File: config.mk
export PLATFORM = asap7
export DESIGN_NAME = uart_tx_cfg
export DESIGN_NICKNAME = d
export VERILOG_FILES = /design/src/rtl/uart_pkg.sv /design/src/rtl/uart_fifo.sv /design/src/rtl/uart_tx_cfg.sv
export SDC_FILE = /design/constraint.sdc
export NUM_CORES = 1
export LEC_CHECK = 0
export ABC_CLOCK_PERIOD_IN_PS = 1300
export BUFFER_PORTS_ARGS = -buffer_cell BUFx4_ASAP7_75t_R
export CAP_MARGIN = 15
export CORE_ASPECT_RATIO = 1.2
export CORE_MARGIN = 1
export CORE_UTILIZATION = 60
export CORNER = TC
export CTS_CLUSTER_DIAMETER = 5
export CTS_CLUSTER_SIZE = 30
export DETAILED_ROUTE_END_ITERATION = 8
export PLACE_DENSITY_LB_ADDON = 0.08
export REMOVE_ABC_BUFFERS = 1
export SETUP_SLACK_MARGIN = 2.0
export SLEW_MARGIN = 15
export SYNTH_ARGS = -nofsm -noshare
export SYNTH_HDL_FRONTEND = slang
export SYNTH_HIERARCHICAL = 1
export SYNTH_MINIMUM_KEEP_SIZE = 0
export SYNTH_SLANG_ARGS = --single-unit
File: constraint.sdc
# times in ps, capacitances in fF
create_clock -name clk -period 1300 [get_ports clk]
set_input_delay 260 -clock clk [delete_from_list [all_inputs] [get_ports clk]]
set_output_delay 260 -clock clk [all_outputs]
set_load 2 [all_outputs]
File: src/rtl/uart_pkg.sv
// Shared types and constants for the configurable UART transmitter.
// The PARITY state exists only when UART_TX_PARITY_EN is defined.
package uart_pkg;

  typedef enum logic [2:0] {
    IDLE   = 3'd0,
    START  = 3'd1,
    DATA   = 3'd2,
`ifdef UART_TX_PARITY_EN
    PARITY = 3'd3,
`endif
    STOP   = 3'd4
  } state_t;

  // Shortest legal bit period in clk cycles; smaller divisors are clamped to this.
  localparam int MIN_DIV = 2;

endpackage

File: src/rtl/uart_fifo.sv
// Generic synchronous FIFO: push/pop in the same cycle, pop_data shows the head word.
// No added latency; pushes are dropped while full and pops are ignored while empty.
module uart_fifo #(
  parameter int WIDTH = 8,
  parameter int DEPTH = 4
) (
  input  logic                       clk,
  input  logic                       reset,
  input  logic                       push,
  input  logic [WIDTH-1:0]           push_data,
  input  logic                       pop,
  output logic [WIDTH-1:0]           pop_data,
  output logic                       full,
  output logic                       empty,
  output logic [$clog2(DEPTH):0]     level
);

  localparam int AW = $clog2(DEPTH);

  logic [WIDTH-1:0] mem [DEPTH];
  logic [AW-1:0]    wr_ptr;
  logic [AW-1:0]    rd_ptr;
  logic             do_push;
  logic             do_pop;

  assign full     = (level == ($clog2(DEPTH)+1)'(DEPTH));
  assign empty    = (level == '0);
  assign do_push  = push && !full;
  assign do_pop   = pop && !empty;
  assign pop_data = mem[rd_ptr];

  always_ff @(posedge clk) begin
    if (do_push) mem[wr_ptr] <= push_data;
  end

  // DEPTH is a power of two, so the pointers wrap naturally.
  always_ff @(posedge clk or posedge reset) begin
    if (reset) begin
      wr_ptr <= '0;
      rd_ptr <= '0;
      level  <= '0;
    end else begin
      if (do_push) wr_ptr <= wr_ptr + 1'b1;
      if (do_pop)  rd_ptr <= rd_ptr + 1'b1;
      case ({do_push, do_pop})
        2'b10:   level <= level + 1'b1;
        2'b01:   level <= level - 1'b1;
        default: level <= level;
      endcase
    end
  end

endmodule

File: src/rtl/uart_tx_cfg.sv
// UART transmitter with FIFO; tx falls 2 edges after a write into an idle, empty unit; s_ready drops when full.
// Define UART_TX_PARITY_EN to build in the optional parity bit (parity_en / parity_odd).
module uart_tx_cfg
  import uart_pkg::*;
#(
  parameter int DATA_BITS  = 8,
  parameter int DIV_W      = 16,
  parameter int FIFO_DEPTH = 4
) (
  input  logic                            clk,
  input  logic                            reset,
  input  logic                            s_valid,
  output logic                            s_ready,
  input  logic [DATA_BITS-1:0]            s_data,
  input  logic [DIV_W-1:0]                div,
  input  logic                            stop2,
  input  logic                            parity_en,
  input  logic                            parity_odd,
  output logic                            tx,
  output logic                            busy,
  output logic [$clog2(FIFO_DEPTH):0]     fifo_level
);

  localparam int BC_W = $clog2(DATA_BITS);

  state_t               state, state_nxt;
  logic [DIV_W-1:0]     div_q, timer, bit_len;
  logic [BC_W-1:0]      bit_cnt;
  logic [DATA_BITS-1:0] shreg, pop_data;
  logic                 stop2_q, bit_done, stop_last;
  logic                 pop, fifo_full, fifo_empty, tx_nxt;

`ifdef UART_TX_PARITY_EN
  logic par_en_q, par_bit;
`else
  logic unused_parity;
  assign unused_parity = parity_en ^ parity_odd;
`endif

  uart_fifo #(.WIDTH(DATA_BITS), .DEPTH(FIFO_DEPTH)) u_fifo (
    .clk       (clk),
    .reset     (reset),
    .push      (s_valid && s_ready),
    .push_data (s_data),
    .pop       (pop),
    .pop_data  (pop_data),
    .full      (fifo_full),
    .empty     (fifo_empty),
    .level     (fifo_level)
  );

  assign s_ready   = !fifo_full;
  assign busy      = (state != IDLE) || (fifo_level != '0);
  assign bit_len   = (div_q < DIV_W'(MIN_DIV)) ? DIV_W'(MIN_DIV) : div_q;
  assign bit_done  = (timer == bit_len - 1'b1);
  assign stop_last = !stop2_q || (bit_cnt == BC_W'(1));

  always_comb begin
    state_nxt = state;
    pop       = 1'b0;
    tx_nxt    = 1'b1;
    case (state)
      IDLE: begin
        if (!fifo_empty) begin
          pop       = 1'b1;
          state_nxt = START;
        end
      end
      START: begin
        tx_nxt = 1'b0;
        if (bit_done) state_nxt = DATA;
      end
      DATA: begin
        tx_nxt = shreg[0];
        if (bit_done && bit_cnt == BC_W'(DATA_BITS-1)) begin
`ifdef UART_TX_PARITY_EN
          state_nxt = par_en_q ? PARITY : STOP;
`else
          state_nxt = STOP;
`endif
        end
      end
`ifdef UART_TX_PARITY_EN
      PARITY: begin
        tx_nxt = par_bit;
        if (bit_done) state_nxt = STOP;
      end
`endif
      STOP: begin
        if (bit_done && stop_last) begin
          if (!fifo_empty) begin
            pop       = 1'b1;
            state_nxt = START;
          end else begin
            state_nxt = IDLE;
          end
        end
      end
      default: state_nxt = IDLE;
    endcase
  end

  // Every pop starts a frame, so the pop edge is where the frame's settings are captured.
  always_ff @(posedge clk or posedge reset) begin
    if (reset) begin
      state    <= IDLE;
      tx       <= 1'b1;
      timer    <= '0;
      bit_cnt  <= '0;
      shreg    <= '0;
      div_q    <= '0;
      stop2_q  <= 1'b0;
`ifdef UART_TX_PARITY_EN
      par_en_q <= 1'b0;
      par_bit  <= 1'b0;
`endif
    end else begin
      state <= state_nxt;
      tx    <= tx_nxt;
      if (state == IDLE || bit_done) timer <= '0;
      else                           timer <= timer + 1'b1;
      if (bit_done) bit_cnt <= (state_nxt != state) ? '0 : bit_cnt + 1'b1;
      if (pop) begin
        shreg    <= pop_data;
        div_q    <= div;
        stop2_q  <= stop2;
`ifdef UART_TX_PARITY_EN
        par_en_q <= parity_en;
        par_bit  <= (^pop_data) ^ parity_odd;
`endif
      end else if (state == DATA && bit_done) begin
        shreg <= shreg >> 1;
      end
    end
  end

endmodule

# Yosys cells after proc, flatten, opt, wreduce, memory -nomap -nowiden

Memories as Yosys holds them, arrays and structs flattened.
Cells that the tools add are included.

Bits in writable memories: 32
Input port bits: 30
Logic and storage cells: 65
Output and inout port bits: 6
Memories kept: 1
Register bits after elaboration: 55

Memories:

| memory     | words | bits a word | read ports | clocked after Yosys merged registers in | write ports | line            | text |
|---|---|---|---|---|---|---|---|
| u_fifo.mem | 4     | 8           | 1          | 0                                       | 1           | uart_fifo.sv:20 | `logic [WIDTH-1:0] mem [DEPTH];` |

Multiplexer cells: 18
Add/subtract/negate cells: 7
$lt $le $gt $ge: 1
Equality and inequality tests: 10
Reductions and logical operators: 18

Operators by type and width:

| cell                                                                           | count |
|---|---|
| 16-bit two-way mux                                                             | 2 |
| 16-bit by 1-bit adder with 16-bit output (second input constant)               | 1 |
| 16-bit == test                                                                 | 1 |
| 16-bit by 2-bit less-than comparator with 1-bit output (second input constant) | 1 |
| 8-bit two-way mux                                                              | 2 |
| 16-bit by 1-bit subtractor with 16-bit output (second input constant)          | 1 |
| 3-bit two-way mux                                                              | 5 |
| 3-bit one-hot mux with 4 select lines                                          | 1 |
| 3-bit == test (second input constant)                                          | 3 |
| 3-bit by 1-bit adder with 3-bit output (second input constant)                 | 2 |
| 3-bit by 1-bit == test with 1-bit output (second input constant)               | 2 |
| 1-bit logical AND                                                              | 6 |
| 3-bit zero test                                                                | 2 |
| 3-bit one-hot mux with 2 select lines                                          | 1 |
| 3-bit nonzero test                                                             | 2 |
| 1-bit two-way mux                                                              | 5 |
| 2-bit by 1-bit adder with 2-bit output (second input constant)                 | 2 |
| 1-bit one-hot mux with 2 select lines                                          | 2 |
| 2-bit nonzero test                                                             | 2 |
| 3-bit by 2-bit == test with 1-bit output (second input constant)               | 1 |
| 1-bit zero test                                                                | 3 |
| 1-bit logical OR                                                               | 3 |
| 3-bit inequality test                                                          | 1 |
| 3-bit by 1-bit subtractor with 3-bit output (second input constant)            | 1 |
| 2 further kinds                                                                | 2 |

# Depth between registers and ports, before layout

Gate-level depths: netlist of the first run.

Word-level depth: 10
Gate-level depth with buffers: 15
Mapped depth without buffers: 13

# By module

The synthesis of the first run kept the hierarchy.

Modules (own cells, without submodules):

| module      | sequential area each (um2) | times used | cells each | area each (um2) |
|---|---|---|---|---|
| uart_tx_cfg | 18.196                     | 1          | 300        | 43.580 |
| uart_fifo   | 11.985                     | 1          | 214        | 27.979 |

# Least setup slack after synthesis of the first run

Ideal clock, no wire load.

Kind: register -> register
From: reg div_q[2]
To: reg u_fifo.level[1]
Library setup time: 19.6 ps
Period minus slack after synthesis: 503.5 ps
Cell stages (with the launch flop): 15
Data arrival time: 484.0 ps
Path slack: 796.5 ps
Data required time: 1280.4 ps
Path buffers: 1
Cell sequence: DFFASRHQNx1 > AND4x2 > AND4x1 > AND3x4 > XNOR2x1 > AND5x2 > AND5x2 > AOI21x1 > OR3x1 > INVx1 > BUFx2 > INVx1 > OR3x1 > NAND2x1 > AO21x1

Longest elaborated chain between the ends: 10
Elaborated cells on any way between the ends: 12
Classes of those cells: add/sub (1); order compare (1); eq/ne (3); mux (4); reduce/logical (3)

Ends and longest elaborated chain:

| what                                                                        | line               | text |
|---|---|---|
| start: declaration                                                          | uart_tx_cfg.sv:27  | `logic [DIV_W-1:0] div_q, timer, bit_len;` |
| start signal: assignment                                                    | uart_tx_cfg.sv:125 | `div_q <= div;` |
| 16-bit by 2-bit less-than comparator with 1-bit output                      | uart_tx_cfg.sv:54  | `assign bit_len = (div_q < DIV_W'(MIN_DIV)) ? DIV_W'(MIN_DIV) : div_q;` |
| 16-bit two-way mux *                                                        | uart_tx_cfg.sv:54  |  |
| 16-bit by 1-bit subtractor with 16-bit output *                             | uart_tx_cfg.sv:55  | `assign bit_done = (timer == bit_len - 1'b1);` |
| 16-bit == test *                                                            | uart_tx_cfg.sv:55  |  |
| 1-bit logical AND *                                                         | uart_tx_cfg.sv:90  | `if (bit_done && stop_last) begin` |
| 1-bit two-way mux *                                                         | uart_tx_cfg.sv:90  |  |
| 1-bit one-hot mux with 2 select lines *                                     | uart_tx_cfg.sv:62  | `case (state)` |
| net pop                                                                     | uart_tx_cfg.sv:31  | `logic pop, fifo_full, fifo_empty, tx_nxt;` |
| 1-bit logical AND *                                                         | uart_fifo.sv:29    | `assign do_pop = pop && !empty;` |
| 2-bit by 1-bit == test with 1-bit output or 2-bit == test (tied branches)   | uart_fifo.sv:45    | `case ({do_push, do_pop})` |
| 3-bit one-hot mux with 2 select lines or 2-bit nonzero test (tied branches) | n/a                |  |
| end signal: assignment                                                      | uart_fifo.sv:46    | `2'b10: level <= level + 1'b1;` |
| end signal: assignment                                                      | uart_fifo.sv:47    | `2'b01: level <= level - 1'b1;` |
| end signal: assignment                                                      | uart_fifo.sv:48    | `default: level <= level;` |
| end: declaration                                                            | uart_fifo.sv:15    | `output logic [$clog2(DEPTH):0] level` |

The timed path passes the listed nets; every way through them passes the cells marked *.
A chain may end at the register's enable or synchronous reset.

# Worst setup path in the final report of the first run

From: reg div_q[6]
To: reg u_fifo.level[1]

Longest elaborated chain between the ends: 10
Elaborated cells on any way between the ends: 12
Classes of those cells: add/sub (1); order compare (1); eq/ne (3); mux (4); reduce/logical (3)

Ends and longest elaborated chain:

| what                                                                        | line |
|---|---|
| 16-bit by 2-bit less-than comparator with 1-bit output                      | uart_tx_cfg.sv:54 |
| 16-bit two-way mux *                                                        | uart_tx_cfg.sv:54 |
| 16-bit by 1-bit subtractor with 16-bit output *                             | uart_tx_cfg.sv:55 |
| 16-bit == test *                                                            | uart_tx_cfg.sv:55 |
| 1-bit logical AND *                                                         | uart_tx_cfg.sv:90 |
| 1-bit two-way mux *                                                         | uart_tx_cfg.sv:90 |
| 1-bit one-hot mux with 2 select lines *                                     | uart_tx_cfg.sv:62 |
| 1-bit logical AND *                                                         | uart_fifo.sv:29 |
| 2-bit by 1-bit == test with 1-bit output or 2-bit == test (tied branches)   | uart_fifo.sv:45 |
| 3-bit one-hot mux with 2 select lines or 2-bit nonzero test (tied branches) | n/a |

Mark *: on every way between the ends. The rest lies on a longest branch, timed or not.

==> run metrics, run 1 <==
status complete, no violations; number of setup violations in the final report 0; Root Buffer Master BUFx4; max-cap viol count 0; share of power burned in the clock network 0.150; post-synthesis instance total 514; Core Box Area ~120 um2; unrepaired setup endpoints after global routing false; post-CTS clock slew at the launch and capture registers of the worst setup and hold paths roughly 29 ps; Switch Pwr roughly 0.00014 W; routed vias 4655; power per unit of standard cell area ~5000 nW/um2; simple-gate portion of the synthesized area 0.266; fraction of layout cells with a size suffix above 1 0.325; Final Max Slew Viols 0; overall routing resource usage 0.0908; Register-to-Register Path Depth 14; Setup Crit Path Kind flip-flop to flip-flop; Critical R2R Capture u_fifo/level[1]; Filler Cell Count roughly 640; post-route clock period utilization 0.510; accumulated negative setup slack 0 ps; leakage power slightly below 60 nW; cts hold-fix bufs 0; share of total power in combinational logic 0.450; layout-stage area growth over the synthesis result 12.3%; most common cell after layout, fill and taps aside NAND2x1; delay of the slowest critical-path stage between 80 and 90 ps; number of inserted diodes 0; Slowest-stage cell, CP DFFASRHQNx1; Tmin final roughly 660 ps; number of buffers inserted to repair setup after CTS 0; global-route wire length before repair a little under 2000 um; Worst slew margin 0.328; Worst R2R Start div_q[6]; Worst-Skew Late Latency 65 ps; Yosys cell types 42; endpoint of the worst hold path u_fifo/mem[1][4]; DIE AREA 167 um2; drc violations 0; critical path data arrival time roughly 710 ps; fraction of synthesis flops using an asynchronous set or reset pin 0.632; Synthesis Warnings 33; FP Rows 44; Internal 0.000257 W; endpoint class of the critical path flip-flop; number of clock buffers inserted by TritonCTS 9; post-layout net count 619; Max rail drop VDD around 1.3 mV; largest family of logic cells by synthesized area simple AND/OR/NAND/NOR gates; #FFs+latches synth 87; number of input and output port buffers inserted 33; clock sink count just under 90; clock tree from TritonCTS done; post-layout power between 0.0004 and 0.0005 W; Wirelength per Cell approximately 1.7 um; Resize count post-CTS 0; Hold Crit Depth 2; remaining global-route overflow 0; launch instance of the worst min-delay path u_fifo/mem[1][4]; list of cells traversed by the critical path AND4x2, OA211x2, AND3x4, XNOR2x1, AND5x1, AND5x2, AOI21x1, OR3x1, BUFx3, INVx1, INVx1, OR3x1, NAND2x1, AO21x1; synthesized-area fraction occupied by xor and xnor cells 0.0654; detailed-placement wirelength estimate roughly 840 um; first-iteration detailed-routing DRC count between 100 and 150; worst-case clock buffer depth 2; post-detailed-route via-to-cell ratio slightly below 7; Most used DFF post-synth DFFASRHQNx1; initial core utilization 0.606; highest-count cells in the layout ignoring fill and taps NAND2x1 (74), DFFASRHQNx1 (55), TIEHIx1 (55), INVx1 (50), OA21x2 (50); Sequential Power Share 0.400; final hold viol count 0; synthesized area roughly 70 um2; overall die height around 14 um; antenna-violating nets left 0; pin count of the biggest net entering global routing a little under 50; post-detailed-placement cell area about 78 um2; sequential area share after synthesis 0.422; post-route cell area 80.4 um2; number of iterations in the first detailed-routing pass 5; critical path data required time approximately 1300 ps; total wire length approximately 1200 um; horizontal die dimension 12.0 um; worst min path class flip-flop to flip-flop; CTS H-tree lvls 3; arithmetic-cell share of the synthesized area counting full adders, half adders and majority gates 0.00183; average size of a mapped cell ~0.14 um2; worst setup slack for register-to-register paths 638 ps; maximum net fanout on the critical path 43; category of the worst setup path launch point flip-flop; number of top-level design ports 36; FMAX around 1500 MHz; Tightest Pin Transition roughly 220 ps; switching share of power 0.358; complex-gate fraction of the synthesized area 0.179; worst-case clock skew approximately 4.8 ps; via count of the first global-routing pass approximately 4600; Placer Congestion 0.541
-- synthesized netlist by cell type (all sizes together), types with 2 or more instances --
library cell,instances,share of area
XNOR2,16,0.036
OR5,2,0.0033
AND2,12,0.016
AO221,2,0.0045
INV,52,0.033
BUF,24,0.033
DFFHQN,32,0.13
XOR2,13,0.029
OR3,18,0.022
TIEHI,2,0.0012
AND5,5,0.013
OR4,6,0.0086
NOR2,7,0.0086
AOI21,3,0.0049
OR2,12,0.015
OA211,20,0.033
AO21,38,0.047
OA21,50,0.071
OAI21,4,0.0065
NAND2,76,0.095
AND4,7,0.011
AND3,47,0.063
NAND3,4,0.0090
DFFASRHQN,55,0.29
-- cells by family after synthesis --
kind of cell | count (synthesis)
AND/OR/NAND/NOR | 197
AO/OA/AOI/OAI | 122
flip-flops | 87
buffers and inverters | 76
XOR/XNOR | 29
other | 2
adder cells (fa/ha/maj) | 1
-- worst max-delay path: cells and delay by family, from the launching register on --
| family | cells | cell delay (ps) |
|---|---|---|
| simple gates | 7 | 267 |
| compound gates | 3 | 83 |
| buf+inv | 3 | 173 |
| xor+xnor | 1 | 22 |
| flops | 1 | 83 |
-- registers in the layout, summed over array words and instances, names as in the netlist, 2 cells and up --
name	flops
u_fifo/wr_ptr	2
u_fifo/level	3
shreg	8
u_fifo/mem	32
u_fifo/rd_ptr	2
state	3
div_q	16
timer	16
bit_cnt	3
-- through the flow --
stage                     worst slack [ps]  hold WS (ps)  utilization  instances
after floorplan                        634          63.5            -        543
after global placement                 659          64.8        0.658        666
after detailed placement               650          64.8        0.658        666
after CTS                              644          64.6        0.681        682
after global routing                   621          66.5        0.681        682
final                                  638          64.5        0.681        682
-- layout make-up --
type / count / area [um2] / area share
tie: 55 / 2.41 / 0.0299
clock buffer: 11 / 1.79 / 0.0223
inverter: 52 / 2.35 / 0.0292
multi-input combinational: 349 / 36.6 / 0.456
tap: 88 / 2.57 / 0.0319
timing repair buffer: 35 / 3.54 / 0.0441
sequential: 87 / 30.2 / 0.376
clock inverter: 5 / 0.904 / 0.0112
-- how the worst max path moves through the flow --
stage / slack [ps] / depth (start not counted) / startpoint / to
2_1_floorplan: 634 / 12 / div_q[2] / u_fifo/rd_ptr[0]
3_3_place_gp: 659 / 14 / div_q[6] / u_fifo/level[1]
3_5_place_dp: 650 / 14 / div_q[6] / u_fifo/level[1]
4_1_cts: 644 / 14 / div_q[6] / u_fifo/level[1]
5_1_grt: 621 / 14 / div_q[6] / u_fifo/level[1]
6_report: 638 / 14 / div_q[6] / u_fifo/level[1]
-- power by group through the flow --
stage | clock, W | combinational (W) | sequential, W
finish | 0.0000601 | 0.000180 | 0.000160
global route | 0.0000630 | 0.000188 | 0.000163
CTS | 0.0000605 | 0.000180 | 0.000160
detailed placement | 0 | 0.000179 | 0.000163
global placement | 0 | 0.000177 | 0.000162
floorplan | 0 | 0.000155 | 0.000163
-- metal layers --
metal	wire length [um]	global-route usage
M2	424	0.193
M3	636	0.200
M4	76	0.0202
M5	34	0.0268
M6	0	0
M7	0	0
Power figures use the tool's default switching activity.
==> inputs of run 2 (changes only) <==
Settings changed: ABC_CLOCK_PERIOD_IN_PS 1300 to 578, CORE_UTILIZATION 60 to 55.
Clock period 1300 ps to 578 ps, I/O delays scaled along.
==> run metrics, run 2 (synthesized netlist as in run 1, its figures left out) <==
number of setup violations in the final report 0 (unchanged); leakage power 58.0 nW (was 59.1 nW); Critical R2R Capture shreg[0] (was u_fifo/level[1]); FP Rows 45 (was 44); number of iterations in the first detailed-routing pass 4 (was 5); worst-case clock skew 5.17 ps (was 4.77 ps); Core Box Area 126 um2 (was 118 um2); Setup Crit Path Kind flip-flop to flip-flop (unchanged); critical path data required time 638 ps (was 1347 ps); Root Buffer Master BUFx4 (unchanged); routed wire length on M4 80 um (was 76 um); category of the worst setup path launch point flip-flop (unchanged); DIE AREA 180 um2 (was 167 um2); Biggest register u_fifo/mem (unchanged); Worst-Skew Late Latency 66 ps (was 65 ps); clock sink count 87 (unchanged); Filler Cell Count 708 (was 636); number of inserted diodes 0 (unchanged); largest registers ranked by flip-flop count u_fifo/mem: 32 flops, div_q: 16 flops, timer: 16 flops (unchanged); Resize count post-CTS 0 (unchanged); most common cell after layout, fill and taps aside NAND2x1 (unchanged); maximum net fanout on the critical path 42 (was 43); final hold viol count 0 (unchanged); Tmin final 543 ps (was 662 ps); Register-to-Register Path Depth 11 (was 14); post-CTS clock slew at the launch and capture registers of the worst setup and hold paths 28 ps (was 29 ps); fraction of layout cells with a size suffix above 1 0.328 (was 0.325); worst min path class input pin to async pin (was flip-flop to flip-flop); post-layout net count 622 (was 619); endpoint class of the critical path flip-flop (unchanged); clock tree from TritonCTS done (unchanged); Routed M2 length 444 um (was 424 um); layout-stage area growth over the synthesis result 11.0% (was 12.3%); routed vias 4650 (was 4655); power per unit of standard cell area 10900 nW/um2 (was 4980 nW/um2); critical path data arrival time 603 ps (was 710 ps); initial core utilization 0.568 (was 0.606); global-route wire length before repair 2000 um (was 1990 um); first-iteration detailed-routing DRC count 148 (was 125); final non-filler cell total 687 (was 682); cell total after placement 671 (was 666); post-route clock period utilization 0.939 (was 0.510); worst setup slack for register-to-register paths 35 ps (was 638 ps); Max rail drop VDD 3.64 mV (was 1.35 mV); drc violations 0 (unchanged); number of input and output port buffers inserted 33 (unchanged); detailed-routed wire length on M3 644 um (was 636 um); post-detailed-route via-to-cell ratio 6.77 (was 6.83); via count of the first global-routing pass 4408 (was 4573); remaining global-route overflow 0 (unchanged); number of clock buffers inserted by TritonCTS 9 (unchanged); status complete, no violations (unchanged); detailed-placement wirelength estimate 877 um (was 841 um); cts hold-fix bufs 0 (unchanged); CTS H-tree lvls 3 (unchanged); worst-case clock buffer depth 2 (unchanged); number of buffers inserted to repair setup after CTS 0 (unchanged); Tightest Pin Transition 225 ps (was 215 ps); FMAX 1840 MHz (was 1510 MHz); Worst slew margin 0.298 (was 0.328); start point of the critical path div_q[6] (unchanged); Worst R2R Start div_q[6] (unchanged); post-detailed-placement cell area 78.0 um2 (was 77.7 um2); Worst setup endpoint shreg[0] (was u_fifo/level[1]); final core utilization 0.631 (was 0.681); top layer reached by signal wires M5 (unchanged); pin count of the biggest net entering global routing 49 (unchanged); accumulated negative setup slack 0 ps (unchanged); Wirelength per Cell 1.76 um (was 1.72 um); highest-count cells in the layout ignoring fill and taps NAND2x1 (74), DFFASRHQNx1 (55), TIEHIx1 (55), INVx1 (50), OA21x2 (50) (unchanged); max-cap viol count 0 (unchanged); overall die height 14.5 um (was 14.0 um); final worst hold slack 63.9 ps (was 64.5 ps); overall routing resource usage 0.0856 (was 0.0908); number of top-level design ports 36 (unchanged); horizontal die dimension 12.4 um (was 12.0 um); total wire length 1210 um (was 1170 um); post-route cell area 79.4 um2 (was 80.4 um2); unrepaired setup endpoints after global routing false (unchanged); Final Max Slew Viols 0 (unchanged); number of flip-flops under the largest register name 32 (unchanged); Placer Congestion 0.534 (was 0.541); antenna-violating nets left 0 (unchanged)
run 2: cell types whose count changed in the layout (fill, tap and decap cells not counted), sizes merged:
cell / previous run / this run
INV: 55 / 58
CKINVDC: 2 / 0
BUF: 46 / 48
run 2: critical path, cell delays in order, from the launching register on:
cell         delay [ps]
DFFASRHQNx1          81
AND4x2               57
OA211x2              41
AND3x4               31
XNOR2x1              20
AND5x1               43
AND5x2               54
AOI21x1              20
OR3x1                35
BUFx3                55
OA211x2              66
AO21x2               26
run 2: routing by layer:
metal	track usage	up-vias
M7	0	-
M6	0	0
M5	0.0315	0
M4	0.0181	36
M3	0.184	195
M2	0.182	2583
M1	-	1836
run 2: metrics by stage:
stage	power, W	setup slack, ps
6_report	0.000867	35.2
5_1_grt	0.000898	20.2
4_1_cts	0.000868	36.5
3_5_place_dp	0.000774	42.0
3_3_place_gp	0.000768	48.1
2_1_floorplan	0.000714	-88.3
run 2: cell type report:
class | instances | area (um2) | share of cell area
tie | 55 | 2.41 | 0.0303
clock buffer | 10 | 0.991 | 0.0125
inverter | 52 | 2.35 | 0.0295
multi-input combinational | 349 | 36.6 | 0.461
tap | 90 | 2.62 | 0.0330
timing repair buffer | 38 | 3.81 | 0.0479
sequential | 87 | 30.2 | 0.380
clock inverter | 6 | 0.467 | 0.00587
run 2: worst min-delay path by stage:
stage                             endpoint  cells past startpoint             start
after floorplan           u_fifo/mem[3][0]                      2  u_fifo/mem[3][0]
final                      u_fifo/level[2]                      2             reset
after CTS                  u_fifo/level[2]                      2             reset
after global routing       u_fifo/level[2]                      2             reset
after global placement    u_fifo/mem[3][5]                      2  u_fifo/mem[3][5]
after detailed placement  u_fifo/mem[3][5]                      2  u_fifo/mem[3][5]
run 2: where the power goes:
part | internal (W) | switching (W)
Clock | 0.0000344 | 0.0000632
Combinational | 0.000231 | 0.000177
Sequential | 0.000283 | 0.0000782
Total | 0.000548 | 0.000319
==> inputs of run 3 (changes only) <==
Settings changed: REMOVE_ABC_BUFFERS 1 to not set.
==> run metrics, run 3 (synthesized netlist as in run 1, its figures left out) <==
status complete, no violations (unchanged); Tightest Pin Transition 228 ps (was 225 ps); number of input and output port buffers inserted 33 (unchanged); post-route cell area 80.0 um2 (was 79.4 um2); number of inserted diodes 0 (unchanged); number of buffers inserted to repair setup after CTS 0 (unchanged); final hold viol count 0 (unchanged); Root Buffer Master BUFx4 (unchanged); total wire length 1170 um (was 1210 um); Tmin final 547 ps (was 543 ps); critical path data required time 640 ps (was 638 ps); routed vias 4650 (unchanged); layout-stage area growth over the synthesis result 11.8% (was 11.0%); fraction of layout cells with a size suffix above 1 0.326 (was 0.328); Switch Pwr 0.000323 W (was 0.000319 W); first-iteration detailed-routing DRC count 108 (was 148); Worst-Skew Late Latency 67 ps (was 66 ps); Sequential Power Share 0.406 (was 0.417); cts hold-fix bufs 0 (unchanged); Final Max Slew Viols 0 (unchanged); number of clock buffers inserted by TritonCTS 9 (unchanged); Resize count post-CTS 0 (unchanged); maximum net fanout on the critical path 42 (unchanged); switching share of power 0.364 (was 0.368); overall routing resource usage 0.0824 (was 0.0856); unrepaired setup endpoints after global routing false (unchanged); post-detailed-placement cell area 77.8 um2 (was 78.0 um2); post-layout net count 620 (was 622); share of total power in combinational logic 0.457 (was 0.471); worst-case clock buffer depth 2 (unchanged); detailed-placement wirelength estimate 839 um (was 877 um); initial core utilization 0.568 (unchanged); overall die height 14.5 um (unchanged); post-CTS clock slew at the launch and capture registers of the worst setup and hold paths 31 ps (was 28 ps); Worst slew margin 0.289 (was 0.298); clock sink count 87 (unchanged); Max rail drop VDD 3.31 mV (was 3.64 mV); Core Box Area 126 um2 (unchanged); Biggest register u_fifo/mem (unchanged); remaining global-route overflow 0 (unchanged); Setup Crit Path Kind flip-flop to flip-flop (unchanged); worst min path class flip-flop to flip-flop (was input pin to async pin); Internal 0.000562 W (was 0.000548 W); antenna-violating nets left 0 (unchanged); number of iterations in the first detailed-routing pass 3 (was 4); number of top-level design ports 36 (unchanged); critical path data arrival time 610 ps (was 603 ps); most common cell after layout, fill and taps aside NAND2x1 (unchanged); FMAX 1830 MHz (was 1840 MHz); Placer Congestion 0.512 (was 0.534); Wirelength per Cell 1.71 um (was 1.76 um); number of setup violations in the final report 0 (unchanged); endpoint class of the critical path flip-flop (unchanged); FP Rows 45 (unchanged); leakage power 58.7 nW (was 58.0 nW); drc violations 0 (unchanged); global-route wire length before repair 1970 um (was 2000 um); horizontal die dimension 12.4 um (unchanged); category of the worst setup path launch point flip-flop (unchanged); power per unit of standard cell area 11100 nW/um2 (was 10900 nW/um2); clock tree from TritonCTS done (unchanged); worst-case clock skew 5.67 ps (was 5.17 ps); post-route clock period utilization 0.947 (was 0.939); Filler Cell Count 680 (was 708); number of flip-flops under the largest register name 32 (unchanged); largest registers ranked by flip-flop count u_fifo/mem: 32 flops, div_q: 16 flops, timer: 16 flops (unchanged); accumulated negative setup slack 0 ps (unchanged); post-detailed-route via-to-cell ratio 6.79 (was 6.77); max-cap viol count 0 (unchanged); via count of the first global-routing pass 4507 (was 4408); share of power burned in the clock network 0.137 (was 0.113); DIE AREA 180 um2 (unchanged); pin count of the biggest net entering global routing 49 (unchanged); CTS H-tree lvls 3 (unchanged); highest-count cells in the layout ignoring fill and taps NAND2x1 (74), DFFASRHQNx1 (55), TIEHIx1 (55), INVx1 (50), OA21x2 (50) (unchanged)
-- run 3: cell types whose count changed in the layout (fill, tap and decap cells not counted), sizes merged --
| cell | previous run | this run |
|---|---|---|
| BUF | 48 | 46 |
| INV | 58 | 57 |
| CKINVDC | 0 | 1 |
-- run 3: cell type report --
cell class | count | area [um2] | share of cell area
tie cells | 55 | 2.41 | 0.0301
well taps | 90 | 2.62 | 0.0328
inverters | 52 | 2.35 | 0.0293
clock buffers | 10 | 1.36 | 0.0170
flip-flops and latches | 87 | 30.2 | 0.377
multi-input cells | 349 | 36.6 | 0.458
clock inverters | 6 | 0.816 | 0.0102
repair buffers | 36 | 3.63 | 0.0454
-- run 3: final timing paths --
check,depth (start not counted),endpoint,startpoint,slack [ps]
min in group asynchronous,2,u_fifo/level[2],reset,67
max in group asynchronous,2,tx,reset,398
hold / removal,2,u_fifo/mem[3][3],u_fifo/mem[3][3],65
setup / recovery,11,shreg[5],div_q[10],31
setup reg to reg,11,shreg[5],div_q[10],31
hold reg to reg,2,u_fifo/mem[3][3],u_fifo/mem[3][3],65
-- run 3: critical path, stage by stage, from the launching register on --
cell         delay (ps)
DFFASRHQNx1          93
AND4x2               56
NAND2x1              20
OA211x2              35
XNOR2x2              30
AND5x1               41
AND5x2               54
AOI21x1              21
OR3x1                35
BUFx3                56
OA211x2              66
AO21x1               23
-- run 3: stage by stage --
step	hold WS [ps]	power [W]	cells	util	setup WS, ps
5_1_grt	65.9	0.000916	685	0.635	15.7
4_1_cts	64.7	0.000887	685	0.635	33.0
3_3_place_gp	64.8	0.000764	669	0.618	44.7
2_1_floorplan	63.5	0.000737	567	-	74.5
3_5_place_dp	64.8	0.000769	669	0.618	40.1
6_report	64.6	0.000885	685	0.635	30.8
-- run 3: power by group through the flow --
stage / registers, W / logic, W / clock network (W)
after floorplan: 0.000346 / 0.000391 / 0
after global placement: 0.000364 / 0.000399 / 0
after detailed placement: 0.000365 / 0.000404 / 0
after CTS: 0.000359 / 0.000405 / 0.000122
after global routing: 0.000365 / 0.000425 / 0.000127
final: 0.000359 / 0.000405 / 0.000121
-- run 3: layer usage --
metal,track usage,routed length (um),vias up
M1,-,-,1831
M2,0.176,437,2614
M3,0.178,627,167
M4,0.0167,62,38
M5,0.0279,40,0
M6,0,0,0
M7,0,0,-
